==> src/rtl/mips_pkg.sv <==
// Shared writeback-format encodings and stack-pointer defaults for the
// decode-stage register file.
package mips_pkg;

  typedef enum logic [2:0] {
    WB_WORD   = 3'b000,
    WB_HALF_S = 3'b001,
    WB_HALF_U = 3'b010,
    WB_BYTE_S = 3'b011,
    WB_BYTE_U = 3'b100
  } wb_mode_e;

  localparam int          SP_IDX_DEF  = 29;
  localparam logic [31:0] SP_INIT_DEF = 32'h8000_0000;

endpackage

==> src/rtl/wb_formatter.sv <==
// Load-result formatter: selects word/half/byte and sign- or zero-extends.
// Encodings 101-111 fall through to a plain word.
module wb_formatter
  import mips_pkg::*;
#(
  parameter int DATA_W = 32
) (
  input  logic [DATA_W-1:0] wb_data,
  input  logic [2:0]        wb_mode,
  output logic [DATA_W-1:0] fmt_data
);

  always_comb begin
    fmt_data = wb_data;
    case (wb_mode)
      WB_HALF_S: fmt_data = {{(DATA_W-16){wb_data[15]}}, wb_data[15:0]};
      WB_HALF_U: fmt_data = {{(DATA_W-16){1'b0}}, wb_data[15:0]};
      WB_BYTE_S: fmt_data = {{(DATA_W-8){wb_data[7]}}, wb_data[7:0]};
      WB_BYTE_U: fmt_data = {{(DATA_W-8){1'b0}}, wb_data[7:0]};
      default:   fmt_data = wb_data;
    endcase
  end

endmodule

==> src/rtl/id_regfile_scoreboard.sv <==
// Decode-stage register file with per-register 2-bit pending-write counters,
// a writeback-to-read bypass for the last outstanding write, and an immediate extender.
module id_regfile_scoreboard
  import mips_pkg::*;
#(
  parameter int                DATA_W   = 32,
  parameter int                NUM_REGS = 32,
  parameter int                NUM_RD   = 2,
  parameter int                SP_IDX   = SP_IDX_DEF,
  parameter logic [DATA_W-1:0] SP_INIT  = DATA_W'(SP_INIT_DEF),
  localparam int               ADDR_W   = $clog2(NUM_REGS)
) (
  input  logic                       clk,
  input  logic                       rst_n,
  input  logic [NUM_RD*ADDR_W-1:0]   rd_addr,
  output logic [NUM_RD*DATA_W-1:0]   rd_data,
  output logic [NUM_RD-1:0]          rd_ready,
  input  logic                       issue_valid,
  input  logic [ADDR_W-1:0]          issue_dst,
  output logic                       issue_ready,
  input  logic                       wb_valid,
  input  logic [ADDR_W-1:0]          wb_addr,
  input  logic [DATA_W-1:0]          wb_data,
  input  logic [2:0]                 wb_mode,
  input  logic [15:0]                imm_in,
  input  logic                       imm_sign,
  output logic [DATA_W-1:0]          imm_out,
  output logic                       wb_err
);

  logic [DATA_W-1:0] regs [NUM_REGS];
  logic [1:0]        pend [NUM_REGS];
  logic [DATA_W-1:0] wb_fmt;
  logic              wb_hit;
  logic              issue_fire;
  logic [NUM_REGS-1:0] inc_v;
  logic [NUM_REGS-1:0] dec_v;

  // One formatter feeds both the array write and the read bypass so they can never disagree.
  wb_formatter #(.DATA_W(DATA_W)) u_fmt (
    .wb_data  (wb_data),
    .wb_mode  (wb_mode),
    .fmt_data (wb_fmt)
  );

  // Issue handshake: a reservation is taken on a rising edge where
  // issue_valid && issue_ready. issue_ready depends only on issue_dst and the
  // current counters (never on issue_valid); it drops only when the counter is saturated.
  assign issue_ready = (issue_dst == '0) || (pend[issue_dst] != 2'd3);
  assign issue_fire  = issue_valid && issue_ready;
  assign wb_hit      = wb_valid && (wb_addr != '0);

  assign imm_out = imm_sign ? {{(DATA_W-16){imm_in[15]}}, imm_in}
                            : {{(DATA_W-16){1'b0}}, imm_in};

  for (genvar k = 0; k < NUM_RD; k++) begin : g_rd
    logic [ADDR_W-1:0] a;
    logic              byp;
    assign a   = rd_addr[k*ADDR_W +: ADDR_W];
    // Only the last outstanding write may be forwarded; older ones would be overwritten.
    assign byp = wb_valid && (wb_addr == a) && (a != '0) && (pend[a] == 2'd1);
    assign rd_data[k*DATA_W +: DATA_W] = (a == '0) ? '0 : (byp ? wb_fmt : regs[a]);
    assign rd_ready[k] = (a == '0) || (pend[a] == 2'd0) || byp;
  end

  always_comb begin
    inc_v = '0;
    dec_v = '0;
    for (int i = 1; i < NUM_REGS; i++) begin
      inc_v[i] = issue_fire && (issue_dst == ADDR_W'(i));
      dec_v[i] = wb_valid && (wb_addr == ADDR_W'(i)) && (pend[i] != 2'd0);
    end
  end

  always_ff @(posedge clk or negedge rst_n) begin
    if (!rst_n) begin
      for (int i = 0; i < NUM_REGS; i++) begin
        regs[i] <= (i == SP_IDX) ? SP_INIT : '0;
      end
    end else if (wb_hit) begin
      regs[wb_addr] <= wb_fmt;
    end
  end

  // pend[0] is only ever reset, so register 0 never blocks a reader.
  always_ff @(posedge clk or negedge rst_n) begin
    if (!rst_n) begin
      for (int i = 0; i < NUM_REGS; i++) begin
        pend[i] <= 2'd0;
      end
      wb_err <= 1'b0;
    end else begin
      for (int i = 1; i < NUM_REGS; i++) begin
        if (inc_v[i] && !dec_v[i]) begin
          pend[i] <= pend[i] + 2'd1;
        end else if (dec_v[i] && !inc_v[i]) begin
          pend[i] <= pend[i] - 2'd1;
        end
      end
      if (wb_hit && (pend[wb_addr] == 2'd0)) begin
        wb_err <= 1'b1;
      end
    end
  end

endmodule

==> config.mk <==
export PLATFORM = asap7
export DESIGN_NAME = id_regfile_scoreboard
export DESIGN_NICKNAME = d
export VERILOG_FILES = /design/src/rtl/mips_pkg.sv /design/src/rtl/wb_formatter.sv /design/src/rtl/id_regfile_scoreboard.sv
export SDC_FILE = /design/constraint.sdc
export NUM_CORES = 2
export LEC_CHECK = 0
export BUFFER_PORTS_ARGS = -buffer_cell BUFx4_ASAP7_75t_R
export CORE_MARGIN = 1.5
export CORE_UTILIZATION = 64
export CORNER = TC
export CTS_CLUSTER_SIZE = 20
export DETAILED_ROUTE_END_ITERATION = 10
export GPL_TIMING_DRIVEN = 0
export PLACE_DENSITY = 0.93
export SLEW_MARGIN = 25
export SYNTH_ARGS = -nofsm -noshare
export SYNTH_HDL_FRONTEND = slang
export SYNTH_HIERARCHICAL = 1
export SYNTH_MINIMUM_KEEP_SIZE = 0
export SYNTH_SLANG_ARGS = --single-unit
==> constraint.sdc <==
# times in ps, capacitances in fF
create_clock -name clk -period 530 [get_ports clk]
set_clock_uncertainty 20 [all_clocks]
set_input_delay 106 -clock clk [delete_from_list [all_inputs] [get_ports clk]]
set_output_delay 106 -clock clk [all_outputs]
set_load 0.5 [all_outputs]
## After elaboration in Yosys (flattened, before gate mapping)

Index checks and enable logic that the tools add are counted.

- Add/subtract/negate cells: 62
- Bitwise gates (word level): 4
- Eq/ne operators: 71
- Order comparisons: 5
- Multiplexer cells: 89
- Reductions and logical operators: 303

Operators by type and width:

| cell | number |
|---|---|
| bitwise mux 1024 bit | 1 |
| binary-select mux 32 bit (select 5 bit) | 2 |
| two-way mux 32 bit | 10 |
| logical AND 1 bit | 165 |
| demux 32 bit (select 5 bit) | 1 |
| equality test 5 bit, second input constant | 32 |
| two-way mux 2 bit | 70 |
| case mux 32 bit (4 select lines) | 1 |
| nonzero test 2 bit | 62 |
| equality test 5 x 4 -> 1 bit, second input constant | 16 |
| adder 2 x 1 -> 2 bit, second input constant | 31 |
| zero test 1 bit | 62 |
| subtractor 2 x 1 -> 2 bit, second input constant | 31 |
| binary-select mux 2 bit (select 5 bit) | 4 |
| equality test 5 x 3 -> 1 bit, second input constant | 8 |
| greater-or-equal comparator 6 bit, second input constant | 4 |
| inverter 5 -> 6 bit | 4 |
| equality test 5 x 2 -> 1 bit, second input constant | 4 |
| zero test 5 bit | 3 |
| nonzero test 5 bit | 3 |
| equality test 5 x 1 -> 1 bit, second input constant | 2 |
| equality test 5 bit | 2 |
| equality test 3 x 2 -> 1 bit, second input constant | 2 |
| zero test 2 bit | 3 |
| 6 further kinds | 11 |

- Flip-flop bits (word level): 1087

## Longest topological paths before layout

- Depth in word-level cells: 12
- Gate-level depth with buffers: 12
- Mapped depth without buffers: 7

## Hierarchy

Netlist, hierarchy kept.

By module, submodules not included:

| module | seq. area each (um^2) | cells each | area an instance (um^2) | times used |
|---|---|---|---|---|
| id_regfile_scoreboard | 399.929 | 8061 | 1023.676 | 1 |
| wb_formatter | 0.000 | 55 | 5.424 | 1 |

## Worst setup path before layout

Ideal clock, no wire load.

- Kind: input -> output
- From: in rd_addr[2]
- To: out rd_data[0]
- Cell stages on the path: 9
- Slack: 13.7 ps
- Required time: 404.0 ps
- Arrival: 390.3 ps
- Cell sequence: BUFx3 > OR2x2 > OR4x1 > AND5x1 > OA211x2 > OA211x2 > BUFx3 > AND2x2 > AO22x2

- Word-level cells in the longest chain between the ends: 8
- Elaborated cells on any way between the ends: 16

RTL lines:

| item | RTL line | text |
|---|---|---|
| start: declaration | id_regfile_scoreboard.sv:15 | `input logic [NUM_RD*ADDR_W-1:0] rd_addr,` |
| inverter 5 -> 6 bit (not written as such) | id_regfile_scoreboard.sv:61, id_regfile_scoreboard.sv:62 |  |
| binary-select mux 2 bit (select 5 bit) | id_regfile_scoreboard.sv:61 | `assign byp = wb_valid && (wb_addr == a) && (a != '0) && (pend[a] == 2'd1);` |
| two-way mux 2 bit (not written as such) (2 in series) | id_regfile_scoreboard.sv:61 |  |
| equality test 2 x 1 -> 1 bit | id_regfile_scoreboard.sv:61 |  |
| logical AND 1 bit | id_regfile_scoreboard.sv:61 |  |
| two-way mux 32 bit | id_regfile_scoreboard.sv:62 | `assign rd_data[k*DATA_W +: DATA_W] = (a == '0) ? '0 : (byp ? wb_fmt : regs[a]);` |
| two-way mux 32 bit * | id_regfile_scoreboard.sv:62 |  |
| end: declaration | id_regfile_scoreboard.sv:16 | `output logic [NUM_RD*DATA_W-1:0] rd_data,` |

Every way passes the cells marked *; elsewhere a longest branch is shown, timed or not. The select of a mux whose other input is x is not followed.

## Worst setup path after layout

- From: in rd_addr[1]
- To: out rd_data[10]

The elaborated chain is that of the path after synthesis.

==> flow_metrics.py <==
metrics = {
    "route": {
        "m4_length_mm": 13.2,
        "wl_per_cell_microns": 5.28,
        "drtAntennaViolNets": 0,
        "via_per_inst": 11.0,
        "dr_total_vias": 108000,
        "m3WireLength_mm": 18.8,
        "drt_pass1_iterations": 8,
        "drt_iter0_markers": 6967,
        "wl_mm": 51.9,
        "wirelength_m2_mm": 8.09,
        "remaining_drc_errors": 0,
    },
    "timing": {
        "setup_viol": 67,
        "max_slew.worst_pin.slew_ps": 313,
        "slew-limit-headroom_pct": 2.22,
        "period_needed_ps": 663,
        "hold_viol_final": 1,
        "clock.fmax_ghz": 1.51,
        "rsz0062_at_grt": "true",
        "setup_ws_ps": -133,
        "slew_violations": 0,
        "whs_ps": -0.498,
        "fin_crit_sh_pct": 125,
    },
    "yosys": {
        "syn_inst": 8116,
        "synth_warnings": 33,
        "ys_seq_elements": 1055,
        "synthFlopType": "DFFASRHQNx1",
        "synth_cell_types": 47,
        "ys_top_cells_by_count": "AO21x1 (1229), DFFASRHQNx1 (1055), NAND2x1 (968), OA211x2 (967), BUFx2 (798)",
        "synth_most_common_cell": "AO21x1",
        "synthesis.area_sq_um": 1030,
        "synthTopCellsByArea": "DFFASRHQNx1 (39%), OA211x2 (11%), AO21x1 (10%)",
        "async_flop_share_pct": 100,
        "post-synth-top-area-cell": "DFFASRHQNx1",
        "synth-seq-area-share_pct": 38.9,
        "syn_area_per_cell_sq_um": 0.127,
        "synth.top_cell.area_share_pct": 38.9,
    },
    "setup_path": {
        "cp_cell_sequence": "BUFx2, INVx1, BUFx2, BUFx2, BUFx2, OR3x1, AND3x1, OR3x1, OA21x2, AO21x2, BUFx4",
        "required_ps": 404,
        "critical_path.max_stage_delay_ps": 71,
        "worstSetupStartpointType": "input pin",
        "end_kind": "output port",
        "worst-path-buf-inv": 6,
        "cp_max_fo": 10,
        "r2r-start": "pend[17]",
        "slowest_stage": "BUFx2",
        "cp.depth": 11,
        "reg2reg_depth": 13,
        "worst-endpoint-arrival_ps": 537,
        "path_common_cell": "BUFx2",
        "r2r-end": "pend[12]",
        "regToRegSetupSlack_ps": 85,
        "critical_path.top_delay_family": "buffers and inverters",
        "crit_type": "input pin to output port",
    },
    "clocking": {
        "htreeDepth": 2,
        "cts_buffers": 60,
        "clkLatencyLatePin_ps": 124,
        "cts_buffer_depth": 3,
        "clock-sinks": 1055,
        "cts.clk_slew.worst_paths_ps": 16,
        "cts_tree": "done",
        "cts-root-buf": "BUFx8",
    },
    "placement": {
        "dp_hpwl_mm": 37.5,
        "dpl-instance-area_sq_um": 1110,
        "dp_slack_ps": -147,
        "gp_congestion": 0.921,
        "port_buffers": 144,
    },
    "grt": {
        "grt_overflow": 0,
        "grt_max_degree": 106,
        "gr-usage-all-layers_pct": 31.6,
        "grt_pass1_vias": 86600,
        "grt_pass1_wl_mm": 65.8,
    },
    "worst_hold_path": {
        "hold_path_class": "input pin to asynchronous set/reset pin",
    },
    "die": {
        "core_region_area_sq_um": 1600,
        "die-area_sq_um": 1860,
        "start_util_pct": 64.3,
        "die_w_microns": 43.1,
        "rows": 148,
        "num_io_pins": 176,
        "die_y_microns": 43.1,
    },
    "job": {
        "max-cap-violations": 0,
    },
    "status": {
        "status": "complete, but fails checks",
        "violations": "hold timing, setup timing",
    },
    "power": {
        "pwr_density_cell_nw_per_um2": 6980,
        "p_total_mw": 7.95,
        "vdd_drop_max_v": 0.00374,
        "static-leakage-power_nw": 804,
    },
    "finish": {
        "drive_above_1_share_pct": 29.8,
        "final_area_sq_um": 1140,
        "area_delta_synth_final_pct": 10.6,
        "postLayoutCoreUtil_pct": 71.1,
        "n_antenna_cell": 0,
        "nets": 9517,
        "fillers": 7587,
    },
}
## stage by stage
step,setup TNS [ps],instances
global route,-6820,9835
global placement,-635512,9685
floorplan,0,9170
detailed placement,-7332,9696
CTS,-6273,9823
finish,-7655,9835
## cell usage in the layout, fill, tap and decap left out, drive strengths merged, types with 52 or more instances in the layout
master / count
AND2: 306
AO221: 58
OA211: 967
DFFASRHQN: 1055
AND3: 404
AO21: 1230
AO33: 52
BUF: 1169
NOR2: 618
TIEHI: 1055
OA21: 152
INV: 639
OR2: 63
OR3: 482
NAND2: 970
## worst register-to-register path, stage delays in order (launching register included)
cell	delay [ps]
DFFASRHQNx1	59
BUFx6f	22
BUFx6f	19
BUFx6f	19
NAND2x1	9
OA211x2	35
OR3x1	32
AND5x2	27
BUFx3	22
OR3x1	27
BUFx3	27
BUFx3	37
OR3x1	35
XOR2x2	34
## where the power goes
part / switching, mW / total, mW / internal (mW)
Sequential: 0.561 / 3.22 / 2.66
Combinational: 1.57 / 2.99 / 1.42
Clock: 0.882 / 1.73 / 0.850
## per-layer routing
metal  vias up  global-route usage, %  share of wire (%)
M1       29500                      -                  -
M6         479                   6.27                6.0
M3       18800                   50.4                 36
M5        2477                   26.2                 15
M2       49600                   50.1                 16
M7           -                   4.07                1.8
M4        6931                   27.8                 25
## cell type report
type / instances / area (sq um) / share of cell area (%)
Tap cell: 371 / 10.8 / 0.950
Sequential cell: 1055 / 400 / 35.1
Clock buffer: 81 / 21.4 / 1.88
Inverter: 636 / 27.9 / 2.45
Tie cell: 1055 / 46.1 / 4.05
Clock inverter: 4 / 0.700 / 0.0615
Timing Repair Buffer: 210 / 26.5 / 2.33
Buffer: 878 / 69.5 / 6.10
Multi-Input combinational cell: 5545 / 536 / 47.0
## timing repair
item,4_1_cts,5_1_grt
hold buffers,2,0
gates cloned,3,2
gates resized for setup,201,43
setup buffers,38,10
setup endpoints to repair,67,67
endpoints found under the hold margin,41,0
pin swaps,17,21
## sequential cells by signal (all words and copies together), names as in the netlist
register / count
regs: 992
pend: 62
wb_err: 1
## cell families (layout without fill, tap and decap cells)
family          after synthesis  in the layout  synth area share, %
compound gates             2614           2614                 26.7
flops                      1055           1055                 38.9
other cells                   1           1055              0.00425
simple gates               2894           2894                 24.7
xor+xnor                     37             37                0.578
buf+inv                    1515           1809                 9.17
## worst max-delay path by stage
| stage | start | to | slack [ps] |
|---|---|---|---|
| floorplan | rd_addr[2] | rd_data[0] | 14 |
| global placement | rst_n | regs[95] | -1091 |
| detailed placement | rd_addr[6] | rd_data[62] | -147 |
| CTS | pend[25] | rd_data[63] | -107 |
| global route | pend[25] | rd_data[59] | -113 |
| finish | rd_addr[1] | rd_data[10] | -133 |
Note: power is estimated with default switching activity, not from simulation.
